==> src/rtl/sgd_dot_grad_scale.sv <==
// Per-sample dot-product accumulate, label subtract, power-of-two scale and saturate.
// Latency: last chunk in cycle T -> grad_out_valid in T+2; dot input is never backpressured.

module sgd_label_fifo #(
    parameter int W     = 32,
    parameter int DEPTH = 16
) (
    input  logic         clk,
    input  logic         rst,
    input  logic         push_i,
    input  logic [W-1:0] push_dat_i,
    input  logic         pop_i,
    output logic [W-1:0] head_o,
    output logic         full_o,
    output logic         empty_o
);
    localparam int AW = $clog2(DEPTH);

    logic [W-1:0]  mem_q [DEPTH];
    logic [AW-1:0] wr_ptr_q;
    logic [AW-1:0] rd_ptr_q;
    logic [AW:0]   cnt_q;
    logic          do_push;
    logic          do_pop;

    assign full_o  = (cnt_q == (AW+1)'(DEPTH));
    assign empty_o = (cnt_q == '0);
    assign head_o  = mem_q[rd_ptr_q];
    // Full blocks a push even when the same cycle pops: ready stays conservative.
    assign do_push = push_i && !full_o;
    assign do_pop  = pop_i && !empty_o;

    always_ff @(posedge clk) begin
        if (do_push) begin
            mem_q[wr_ptr_q] <= push_dat_i;
        end
    end

    always_ff @(posedge clk) begin
        if (rst) begin
            wr_ptr_q <= '0;
            rd_ptr_q <= '0;
            cnt_q    <= '0;
        end else begin
            if (do_push) wr_ptr_q <= wr_ptr_q + AW'(1);
            if (do_pop)  rd_ptr_q <= rd_ptr_q + AW'(1);
            cnt_q <= cnt_q + (AW+1)'(do_push) - (AW+1)'(do_pop);
        end
    end
endmodule

module sgd_dot_grad_scale #(
    parameter int NUM_CHUNKS_WIDTH = 10,
    parameter int LABEL_FIFO_DEPTH = 16,
    parameter int ACC_WIDTH        = 48
) (
    input  logic                        clk,
    input  logic                        rst,
    input  logic [NUM_CHUNKS_WIDTH-1:0] num_chunks,
    input  logic [4:0]                  step_shift,
    input  logic signed [31:0]          dot_in,
    input  logic                        dot_in_valid,
    input  logic signed [31:0]          label_in,
    input  logic                        label_in_valid,
    output logic                        label_in_ready,
    output logic signed [31:0]          grad_out,
    output logic                        grad_out_valid,
    output logic                        grad_sat,
    output logic                        label_err,
    output logic [31:0]                 sample_cnt
);
    localparam int NCW = NUM_CHUNKS_WIDTH;
    localparam int DW  = ACC_WIDTH + 1;

    typedef enum logic {IDLE, ACCUM} state_t;

    state_t                 state_q, state_d;
    logic signed [ACC_WIDTH-1:0] acc_q, acc_d;
    logic [NCW-1:0]         chunk_cnt_q, chunk_cnt_d;
    logic [NCW-1:0]         nc_q, nc_d;
    logic signed [DW-1:0]   diff_q, diff_d;
    logic [4:0]             shift_q, shift_d;
    logic                   s1_vld_q, s1_vld_d;
    logic                   label_err_q, label_err_d;
    logic signed [31:0]     grad_q;
    logic                   grad_vld_q;
    logic                   grad_sat_q;
    logic [31:0]            sample_cnt_q;

    logic [31:0]            fifo_head;
    logic                   fifo_full;
    logic                   fifo_empty;
    logic                   fifo_pop;

    logic [NCW-1:0]         eff_nc;
    logic signed [ACC_WIDTH-1:0] acc_sum;
    logic [31:0]            label_val;
    logic                   is_last;
    logic signed [DW-1:0]   sh;
    logic                   sat_hi;
    logic                   sat_lo;
    logic signed [31:0]     grad_d;

    sgd_label_fifo #(
        .W     (32),
        .DEPTH (LABEL_FIFO_DEPTH)
    ) u_label_fifo (
        .clk        (clk),
        .rst        (rst),
        .push_i     (label_in_valid),
        .push_dat_i (label_in),
        .pop_i      (fifo_pop),
        .head_o     (fifo_head),
        .full_o     (fifo_full),
        .empty_o    (fifo_empty)
    );

    assign label_in_ready = !fifo_full;
    assign eff_nc    = (num_chunks == '0) ? NCW'(1) : num_chunks;
    assign acc_sum   = acc_q + {{(ACC_WIDTH-32){dot_in[31]}}, dot_in};
    // An empty FIFO at sample completion substitutes label 0.
    assign label_val = fifo_empty ? 32'd0 : fifo_head;
    assign is_last   = (state_q == IDLE) ? (eff_nc == NCW'(1))
                                         : (chunk_cnt_q == nc_q - NCW'(1));

    always_comb begin
        state_d     = state_q;
        acc_d       = acc_q;
        chunk_cnt_d = chunk_cnt_q;
        nc_d        = nc_q;
        diff_d      = diff_q;
        shift_d     = shift_q;
        s1_vld_d    = 1'b0;
        label_err_d = label_err_q;
        fifo_pop    = 1'b0;
        if (dot_in_valid) begin
            if (is_last) begin
                diff_d      = {acc_sum[ACC_WIDTH-1], acc_sum}
                            - {{(DW-32){label_val[31]}}, label_val};
                shift_d     = step_shift;
                s1_vld_d    = 1'b1;
                fifo_pop    = 1'b1;
                label_err_d = label_err_q | fifo_empty;
                acc_d       = '0;
                chunk_cnt_d = '0;
                state_d     = IDLE;
            end else begin
                acc_d       = acc_sum;
                chunk_cnt_d = chunk_cnt_q + NCW'(1);
                if (state_q == IDLE) begin
                    nc_d    = eff_nc;
                    state_d = ACCUM;
                end
            end
        end
    end

    // The result fits in 32 bits only when bits [DW-1:31] are all equal.
    assign sh     = diff_q >>> shift_q;
    assign sat_hi = !sh[DW-1] && (|sh[DW-2:31]);
    assign sat_lo = sh[DW-1] && !(&sh[DW-2:31]);
    assign grad_d = sat_hi ? 32'sh7FFFFFFF :
                    sat_lo ? 32'sh80000000 : sh[31:0];

    always_ff @(posedge clk) begin
        if (rst) begin
            state_q      <= IDLE;
            acc_q        <= '0;
            chunk_cnt_q  <= '0;
            nc_q         <= NCW'(1);
            diff_q       <= '0;
            shift_q      <= '0;
            s1_vld_q     <= 1'b0;
            label_err_q  <= 1'b0;
            grad_q       <= '0;
            grad_vld_q   <= 1'b0;
            grad_sat_q   <= 1'b0;
            sample_cnt_q <= '0;
        end else begin
            state_q      <= state_d;
            acc_q        <= acc_d;
            chunk_cnt_q  <= chunk_cnt_d;
            nc_q         <= nc_d;
            diff_q       <= diff_d;
            shift_q      <= shift_d;
            s1_vld_q     <= s1_vld_d;
            label_err_q  <= label_err_d;
            grad_vld_q   <= s1_vld_q;
            grad_sat_q   <= s1_vld_q && (sat_hi || sat_lo);
            if (s1_vld_q) begin
                grad_q       <= grad_d;
                sample_cnt_q <= sample_cnt_q + 32'd1;
            end
        end
    end

    assign grad_out       = grad_q;
    assign grad_out_valid = grad_vld_q;
    assign grad_sat       = grad_sat_q;
    assign label_err      = label_err_q;
    assign sample_cnt     = sample_cnt_q;
endmodule

==> config.mk <==
export PLATFORM = asap7
export DESIGN_NAME = sgd_dot_grad_scale
export DESIGN_NICKNAME = d
export VERILOG_FILES = /design/src/rtl/sgd_dot_grad_scale.sv
export SDC_FILE = /design/constraint.sdc
export NUM_CORES = 1
export LEC_CHECK = 0
export ABC_AREA = 1
export BUFFER_PORTS_ARGS = -buffer_cell BUFx4_ASAP7_75t_R
export CORE_AREA = 1 1 48.3 48.5
export CORNER = WC
export CTS_CLUSTER_SIZE = 40
export DETAILED_ROUTE_END_ITERATION = 7
export DIE_AREA = 0 0 49.3 49.5
export PLACE_DENSITY = 0.55
export SKIP_CTS_REPAIR_TIMING = 1
export SYNTH_ARGS = -nofsm -noshare
export SYNTH_HDL_FRONTEND = slang
export SYNTH_SLANG_ARGS = --single-unit
==> constraint.sdc <==
# times in ps, capacitances in fF
create_clock -name clk -period 760 [get_ports clk]
set_clock_uncertainty 15 [all_clocks]
set_input_delay 76 -clock clk [delete_from_list [all_inputs] [get_ports clk]]
set_output_delay 76 -clock clk [all_outputs]
set_load 0.5 [all_outputs]
==> flow_summary.ini, run 1 <==
[run_status]
status = finished with violations
violations = negative setup slack

[synthesis]
synth.ff_latch_count = 720
yosys_most_used_dff = DFFHQNx1
synth_commonest_cells = AO21x1 (1078), NOR2x1 (876), DFFHQNx1 (720), INVx1 (526), AOI21x1 (507)
synth.area.top_cells = DFFHQNx1 (32%), AO21x1 (14%), NOR2x1 (12%)
synth_top_area_share_pct = 31.5
synth.distinct_cells = 43
yosysSeqAreaShare_pct = 31.5
async_reset_ff_share_pct = 0
syn-num-nets = 5768
yosysWarnings = 1
syn_area_sq_um = 666
synthCells = 5681
syn_area_per_cell_sq_um = 0.117
yosysMostFrequentCell = AO21x1
yosys.area.top_type = DFFHQNx1

[layout]
antenna_cells = 0
drive_gt1_share_pct = 27.6
nets = 6499
regArea_sq_um = 210
final_util_pct = 34.7
multi_input_area_sq_um = 406
area_delta_synth_final_pct = 16.4
n_fill_cell = 10500
finalInstanceArea_sq_um = 775
instances_no_fill = 6888

[power_and_ir_drop]
p_leak_nw = 10300
peakVddDrop_uv = 2850
power_density_nw_per_um2 = 5110

[placed_design]
dp_cells = 6694
gp_congestion = 0.582
io_buffers = 150
place_hpwl_um = 13200
placed_area_sq_um = 732

[clock_network]
tritoncts = done
clk_pin_slew_ps = 22
clkSinkCount = 720
htreeDepth = 2
clock_tree.buffer_depth = 3
cts_buffers = 46
clock_latency_ps = 137
root_buffer = BUFx16f

[worst_setup_path]
reg2reg_to = diff_q[23]
end_kind = flop
cp_max_fo = 9
r2r_setup_slack_ps = -105
endpoint = diff_q[23]
cp_data_required_time_ps = 838
crit_type = flop to flop
arrival_ps = 943
worstRegToRegCells = 24
start_kind = flop

[route]
routedWlPerCell_um = 2.60
route.vias.total = 50400
dr_wl_m3_um = 8990
wl_m2_um = 7320
postRouteAntennaNets = 0
drc = 0
firstDrtPassIters = 4
m4_length_um = 1240
drtIter0Drc = 795
drt-vias-per-instance = 7.32
routed_wl_um = 17900

[floorplanning]
die_w_um = 49.3
io_pins = 151
core_sq_um = 2230
num_rows = 175
fp.dieH_um = 49.5
dieArea_sq_um = 2440
initial_core_util_pct = 29.8

[timing]
timing.final.crit_share_pct = 114
setup_tns_ps = -2680
slew_headroom_pct = 13.7
hold_violations = 0
grt_setup_unrepaired = yes
worstMarginPinSlew_ps = 276
setup_viol = 37
worst_slack_ps = -105
drv_slew = 0
period_minus_slack_ps = 865
max_freq_mhz = 1160

[grt]
grt_pass1_wl_um = 26300
grt_usage_pct = 8.58
first_global_vias = 44700
grt_max_degree = 65
grt_overflow_total = 0

[min_path]
hold_path.class = input port to flop
hold_start = step_shift[4]

[run]
maxCapViolCount = 0
## final cells by class
cell class	count	share of cell area (%)
Inverter	541	3.15
Tap cell	438	1.65
Clock buffer	63	3.09
Timing Repair Buffer	1046	11.9
Sequential cell	720	27.1
Clock inverter	23	0.739
Multi-Input combinational cell	4057	52.3
## cell families (layout without fill, tap and decap cells)
family	Yosys count	in the layout	share of synthesized area [%]
DFF	720	720	31.5
buffers and inverters	904	1673	7.84
xor gates and xnor gates	140	140	3.38
AOI/OAI and AO/OA	2195	2195	33.6
adders and majority gates	6	6	0.162
and+or+nand+nor	1716	1716	23.5
## layout by cell type (no fill, tap or decap), drive strengths merged, types with 21 or more instances in the layout
master / count
OA21: 161
OR3: 27
XNOR2: 46
INV: 552
OAI21: 360
AND2: 192
NOR2: 901
XOR2: 94
AND3: 62
NAND3: 35
NAND2: 460
DFFHQN: 720
AO32: 21
AO21: 1078
BUF: 1109
AOI21: 507
AO22: 27
## how the worst min path moves through the flow
stage	slack, ps	cells past startpoint	end
4_1_cts	-34	2	nc_q[7]
2_1_floorplan	68	1	sample_cnt[26]
3_3_place_gp	71	1	sample_cnt[26]
3_5_place_dp	71	1	sample_cnt[26]
6_report	12	3	shift_q[4]
5_1_grt	3	3	shift_q[4]
## per-stage QoR
| step | hold slack [ps] | power [W] | setup slack, ps |
|---|---|---|---|
| floorplan | 67.6 | 0.00252 | -75.1 |
| detailed placement | 70.9 | 0.00298 | -126 |
| finish | 11.9 | 0.00396 | -105 |
| CTS | -33.9 | 0.00392 | -126 |
| global route | 2.89 | 0.00410 | -132 |
| global placement | 71.2 | 0.00297 | -125 |
## routing by layer
metal / GRT usage [%] / vias up / part of all wire (%)
M3: 18.2 / 1982 / 50
M6: 0 / 0 / 0
M5: 1.37 / 0 / 2.0
M4: 1.80 / 228 / 6.9
M1: - / 20100 / -
M2: 20.1 / 28100 / 41
M7: 0 / - / 0
## worst max-delay path, stage by stage (launching register included)
cell and delay, ps:
DFFHQNx3 112, BUFx12f 42, BUFx12f 30, BUFx12f 27
BUFx6f 31, AO21x1 33, AO21x1 35, AOI21x1 20
INVx1 22, AOI21x1 55, NOR2x1 44, INVx1 23
NAND2x1 20, NOR2x1 25, AND2x4 33, INVx2 10
NOR2x1 18, AOI21x1 26, BUFx2 35, BUFx3 27
BUFx6f 24, BUFx6f 23, BUFx6f 23, XOR2x2 44
AOI21x1 18
## state kept, by name, summed over array words and instances, names as in the netlist, named ones only
signal / cells
chunk_cnt_q: 10
u_label_fifo.rd_ptr_q: 4
label_err: 1
grad_out_valid: 1
s1_vld_q: 1
state_q: 1
nc_q: 10
shift_q: 5
sample_cnt: 32
grad_sat: 1
u_label_fifo.wr_ptr_q: 4
u_label_fifo.cnt_q: 5
acc_q: 48
diff_q: 49
grad_out: 32
u_label_fifo.mem_q: 512
## power breakdown
part	total (W)	internal (W)	leakage (nW)	switching [W]
combinational	0.00179	0.000830	7480	0.000948
sequential	0.00122	0.00112	2230	0.0000965
clock	0.000959	0.000582	597	0.000376
total	0.00396	0.00253	10300	0.00142
Power figures use the tool's default switching activity.
==> inputs of run 2 (changes only) <==
--- a/config.mk
+++ b/config.mk
@@ -7,13 +7,16 @@
 export LEC_CHECK = 0
 export ABC_AREA = 1
 export BUFFER_PORTS_ARGS = -buffer_cell BUFx4_ASAP7_75t_R
-export CORE_AREA = 1 1 48.3 48.5
+export CORE_AREA = 1 1 36.8 37
 export CORNER = WC
 export CTS_CLUSTER_SIZE = 40
 export DETAILED_ROUTE_END_ITERATION = 7
-export DIE_AREA = 0 0 49.3 49.5
-export PLACE_DENSITY = 0.55
+export DIE_AREA = 0 0 37.8 38
+export PLACE_DENSITY = 0.83
+export RECOVER_POWER = 25
 export SKIP_CTS_REPAIR_TIMING = 1
 export SYNTH_ARGS = -nofsm -noshare
 export SYNTH_HDL_FRONTEND = slang
+export SYNTH_HIERARCHICAL = 1
+export SYNTH_MINIMUM_KEEP_SIZE = 0
 export SYNTH_SLANG_ARGS = --single-unit
==> run 2 against run 1 <==
Compared with the run above: the flow finishes with violations (max-slew violations, negative setup slack); first-iteration DRC count is 15% higher; wire length decreased by 11%; sequential share of layout area shrank 0.73 points; final cell count rose by 3.9%; non-clock buffer count increased by 174; critical path type unchanged.
==> flow_summary.ini, run 2 <==
[power_and_ir_drop]
p_comb_share_pct = 48.9
seq_power_share_pct = 32.8
power_density_nw_per_um2 = 4550
p_total_w = 0.00363
swShare_pct = 37.3
p_leak_nw = 10400
intPower_w = 0.00226
peakVddDrop_uv = 2530
p_clk_share_pct = 18.3
p_sw_w = 0.00135

[route]
routed_wl_um = 16000
postRouteAntennaNets = 0
m4_length_um = 1560
firstDrtPassIters = 5
drtIter0Drc = 916
drc = 0
drt-vias-per-instance = 7.40
dr_wl_m3_um = 8650
route.vias.total = 53000
routedWlPerCell_um = 2.23
wl_m2_um = 5450

[clock_network]
clock_tree.buffer_depth = 3
tritoncts = done
htreeDepth = 2
clkSinkCount = 720
root_buffer = BUFx8
clock_latency_ps = 154
clk_pin_slew_ps = 29
cts_buffers = 42

[synthesis]
synth.distinct_cells = 45
synthCells = 5924
syn-num-nets = 6012
yosys_most_used_dff = DFFHQNx1
yosysMostFrequentCell = NAND2x1
yosys.area.top_type = DFFHQNx1
yosysSeqAreaShare_pct = 30.1
synth_comb_area_leader = compound AO/OA/AOI/OAI gates
synth_commonest_cells = NAND2x1 (1074), DFFHQNx1 (720), OAI21x1 (679), AO21x1 (615), INVx1 (514)
syn_area_per_cell_sq_um = 0.118
syn_area_sq_um = 699
synth_compound_area_share_pct = 33.1
yosysWarnings = 33
async_reset_ff_share_pct = 0
synth_top_area_share_pct = 30.1
post_synth_and_or_nand_nor_area_fraction_pct = 25.6
synth.ff_latch_count = 720
synth.area.top_cells = DFFHQNx1 (30%), NAND2x1 (13%), OAI21x1 (11%)
synthAdderAreaFrac_pct = 0.315
synth_xor_area_share_pct = 3.11

[floorplanning]
num_rows = 133
core_sq_um = 1280
initial_core_util_pct = 54.4
fp.dieH_um = 38
dieArea_sq_um = 1440
io_pins = 151
die_w_um = 37.8

[placed_design]
dp_cells = 6967
pre_cts_ws_ps = -176
io_buffers = 150
gp_congestion = 0.643
place_hpwl_um = 12200

[timing]
max_freq_mhz = 1050
setup_viol = 46
period_minus_slack_ps = 954
drv_slew = 115
slew_headroom_pct = -19.4
grt_setup_unrepaired = yes
worstMarginPinSlew_ps = 382
worst_slack_ps = -194
timing.final.crit_share_pct = 126
hold_violations = 0

[run_status]
status = finished with violations
violations = max-slew violations, negative setup slack

[layout]
largest_register = u_label_fifo/mem_q
instances_no_fill = 7159
final_common_cell = NAND2x1
final_cell_mix = NAND2x1 (1079), BUFx2 (883), DFFHQNx1 (711)
reg_top3 = u_label_fifo/mem_q (512), diff_q (49), acc_q (48)
largest_reg_flops = 512
drive_gt1_share_pct = 31.1
nets = 6883
antenna_cells = 0
area_delta_synth_final_pct = 14.0

[worst_setup_path]
cp_max_fo = 11
start_kind = flop
reg2reg_to = diff_q[28]
arrival_ps = 1059
cp_data_required_time_ps = 865
r2r_setup_slack_ps = -194
crit_type = flop to flop
end_kind = flop
worstRegToRegCells = 25

[grt]
grt_pass1_wl_um = 24600
first_global_vias = 48500
grt_max_degree = 66
grt_usage_pct = 13.1
grt_overflow_total = 0

[min_path]
hold_path.class = input port to flop
hold_end = u_label_fifo/mem_q[0][4]
holdPathStages = 3
hold_start = label_in[4]

[run]
maxCapViolCount = 0
-- run 2: cell count changes in the layout (fill, tap and decap cells not counted), moves of 16 or more --
cell / before / now
NAND2x2: 33 / 14
BUFx2: 643 / 883
BUFx16f: 5 / 37
BUFx6f: 75 / 50
NOR2x2: 37 / 20
OAI21x1: 360 / 679
AND2x2: 188 / 288
BUFx24: 48 / 1
NOR2x1: 864 / 392
OA21x2: 161 / 292
NAND3x1: 30 / 46
NAND2x1: 427 / 1079
AO21x1: 1077 / 615
-- run 2: final cells by class --
class | count | area, sq um
fill | 6270 | 487
clock buffer | 59 | 14.9
inverter | 534 | 24.2
multi-input combinational | 4277 | 434
clock inverter | 16 | 3.43
tap | 333 | 9.71
sequential | 720 | 210
timing repair buffer | 1220 | 99.9
-- run 2: cell families (layout without fill, tap and decap cells) --
kind of cell	count (synthesis)	count (layout)
simple gates	1961	1961
compound gates	2167	2167
flops	720	720
buf+inv	927	1829
fa+ha+maj	14	14
xor+xnor	135	135
-- run 2: per-layer routing --
layer	vias to the layer above	share of wire, %	GRT usage (%)
M7	-	0	0
M5	0	2.1	2.11
M1	21100	-	-
M4	228	9.8	1.87
M6	0	0	0
M2	28800	34	28.8
M3	2853	54	30.1
-- run 2: how the worst max path moves through the flow --
stage / cells past startpoint / to / slack (ps)
floorplan: 27 / diff_q[47] / -179
global placement: 26 / diff_q[47] / -166
detailed placement: 26 / diff_q[47] / -176
CTS: 22 / diff_q[47] / -183
global route: 26 / diff_q[47] / -226
finish: 25 / diff_q[28] / -194
-- run 2: per-stage QoR --
step           hold WS (ps)  util (%)  TNS, ps  cell area (sq um)
4_1_cts               -58.8      61.4    -5442                788
5_1_grt               0.981      62.0    -7521                796
6_report               8.45      62.0    -6240                796
2_1_floorplan          57.8         -    -3039                700
3_3_place_gp           59.7      59.9    -4183                769
3_5_place_dp           60.6      59.9    -4628                769
-- run 2: power by group through the flow --
stage / Combinational [W] / Clock [W] / Sequential (W)
2_1_floorplan: 0.00125 / 0 / 0.00121
3_3_place_gp: 0.00171 / 0 / 0.00122
3_5_place_dp: 0.00173 / 0 / 0.00122
4_1_cts: 0.00173 / 0.000665 / 0.00119
5_1_grt: 0.00185 / 0.000692 / 0.00120
6_report: 0.00177 / 0.000664 / 0.00119
-- run 2: worst max-delay path, cell delays in order, from the launching register on --
cell,delay (ps)
DFFHQNx3,131
INVx6,31
AND2x2,36
OA21x2,31
NAND2x1,15
NAND2x1,22
NAND2x1,22
AND2x2,36
AND2x2,33
FAx1,29
INVx1,31
BUFx2,36
BUFx2,30
MAJx2,47
MAJx2,44
NOR2x1,19
AOI21x1,20
OAI21x1,41
BUFx3,39
NAND2x1,14
AOI21x1,24
OAI21x1,23
AOI21x1,43
NOR2x1,28
XNOR2x2,47
OA21x2,30
==> inputs of run 3 (changes only) <==
--- a/config.mk
+++ b/config.mk
@@ -12,7 +12,7 @@
 export CTS_CLUSTER_SIZE = 40
 export DETAILED_ROUTE_END_ITERATION = 7
 export DIE_AREA = 0 0 37.8 38
-export PLACE_DENSITY = 0.83
+export PLACE_DENSITY = 0.81
 export RECOVER_POWER = 25
 export SKIP_CTS_REPAIR_TIMING = 1
 export SYNTH_ARGS = -nofsm -noshare
==> constraint.sdc (replaced) <==
# times in ps, capacitances in fF
create_clock -name clk -period 1099 [get_ports clk]
set_clock_uncertainty 15 [all_clocks]
set_input_delay 109.9 -clock clk [delete_from_list [all_inputs] [get_ports clk]]
set_output_delay 109.9 -clock clk [all_outputs]
set_load 0.5 [all_outputs]
==> run 3 against run 2 <==
Compared with the run above: the run ends with max-slew violations unresolved; first-iteration DRC count is 7.8% lower; setup slack improved by 230 ps; clock-buffer cell count up 7; core utilization down 6.0 points; combinational power decreased by 45%; clock power decreased by 26%.
==> flow_summary.ini, run 3 (synthesis results as in run 2) <==
[worst_setup_path]
r2r_setup_slack_ps = 35
start_kind = flop
worstRegToRegCells = 22
arrival_ps = 1169
reg2reg_to = diff_q[47]
crit_type = flop to flop
cp_max_fo = 82
cp_data_required_time_ps = 1204
end_kind = flop

[route]
dr_wl_m3_um = 7730
postRouteAntennaNets = 0
wl_m2_um = 5250
drtIter0Drc = 845
m4_length_um = 1310
dr.max_layer_used = M5
drt-vias-per-instance = 7.84
drc = 0
route.vias.total = 48400
routed_wl_um = 14800
routedWlPerCell_um = 2.40
firstDrtPassIters = 4

[timing]
period_minus_slack_ps = 1064
worst_slack_ps = 35.2
worstMarginPinSlew_ps = 642
drv_slew = 347
timing.final.crit_share_pct = 96.8
slew_headroom_pct = -101
grt_setup_unrepaired = no
setup_tns_ps = 0
whs_ps = 13.6
hold_violations = 0
setup_viol = 0
max_freq_mhz = 940

[floorplanning]
die_w_um = 37.8
fp.dieH_um = 38
initial_core_util_pct = 54.4
core_sq_um = 1280
num_rows = 133
io_pins = 151
dieArea_sq_um = 1440

[grt]
grt_pass1_wl_um = 22900
grt_usage_pct = 12.1
grt_max_degree = 83
grt_overflow_total = 0
first_global_vias = 43900

[layout]
antenna_cells = 0
final_cell_mix = NAND2x1 (1080), DFFHQNx1 (711), OAI21x1 (679)
reg_top3 = u_label_fifo/mem_q (512), diff_q (49), acc_q (48)
nets = 5889
largest_reg_flops = 512
largest_register = u_label_fifo/mem_q
drive_gt1_share_pct = 19.2
final_common_cell = NAND2x1
area_delta_synth_final_pct = 2.96
n_fill_cell = 6580

[clock_network]
clock_tree.buffer_depth = 3
htreeDepth = 2
clk_pin_slew_ps = 26
cts_buffers = 43
clock_latency_ps = 153
tritoncts = done
clkSinkCount = 720
root_buffer = BUFx8

[run_status]
status = finished with violations
violations = max-slew violations

[placed_design]
gp_congestion = 0.613
pre_cts_ws_ps = 62.4
io_buffers = 150
place_hpwl_um = 10700

[run]
maxCapViolCount = 0

[min_path]
holdPathStages = 2
hold_start = label_in[21]
hold_path.class = input port to flop
hold_end = u_label_fifo/mem_q[4][21]

[power_and_ir_drop]
p_leak_nw = 8900
peakVddDrop_uv = 1630
power_density_nw_per_um2 = 3190
run 3: cell count changes in the layout (fill, tap and decap cells not counted), sizes merged:
cell     previous run  this run
BUF              1279       291
INV               543       542
CKINVDC             7         5
run 3: area by class of cell:
class / instances / area, sq um / area share, %
Multi-Input combinational cell: 4277 / 433 / 60.3
Clock inverter: 13 / 2.68 / 0.373
Tap cell: 333 / 9.71 / 1.35
Inverter: 534 / 24.0 / 3.34
Timing Repair Buffer: 225 / 22.3 / 3.10
Clock buffer: 66 / 17.1 / 2.37
Sequential cell: 720 / 210 / 29.2
run 3: layer usage:
metal,vias up,GRT usage [%]
M7,-,0
M6,0,0
M5,0,2.74
M4,236,2.14
M3,2303,26.8
M2,26800,27.1
M1,19100,-
run 3: worst max-delay path: stages, from the launching register on:
cell	delay (ps)
DFFHQNx3	118
BUFx6f	60
BUFx6f	67
AND2x2	74
OA21x2	39
NAND2x1	20
NAND2x1	20
NAND2x1	28
AND2x2	40
INVx1	18
AOI21x1	29
NOR2x1	45
NAND2x1	46
NOR2x1	40
NAND2x1	30
NOR2x1	29
OAI21x1	30
NAND2x2	25
AOI21x1	31
OAI21x1	23
FAx1	60
INVx1	21
AO22x1	36
run 3: through the flow:
| step | instance area [sq um] | power [W] | std cells | utilization [%] |
|---|---|---|---|---|
| final | 719 | 0.00230 | 6168 | 56.0 |
| after global routing | 719 | 0.00237 | 6168 | 56.0 |
| after CTS | 720 | 0.00230 | 6157 | 56.1 |
| after detailed placement | 700 | 0.00182 | 6078 | 54.5 |
| after global placement | 700 | 0.00181 | 6078 | 54.5 |
| after floorplan | 699 | 0.00170 | 5924 | - |
run 3: report_power, final:
part / internal (W) / switching [W] / leakage, nW
registers: 0.000758 / 0.0000645 / 2240
logic: 0.000399 / 0.000574 / 6270
clock network: 0.000263 / 0.000229 / 395
total: 0.00142 / 0.000867 / 8900
run 3: worst max-delay path by stage:
stage,startpoint,to,cells past startpoint
floorplan,nc_q[1],u_label_fifo/cnt_q[4],25
global placement,flop,diff_q[47],20
finish,flop,diff_q[47],22
detailed placement,flop,diff_q[47],20
global route,flop,diff_q[47],25
CTS,flop,diff_q[47],20
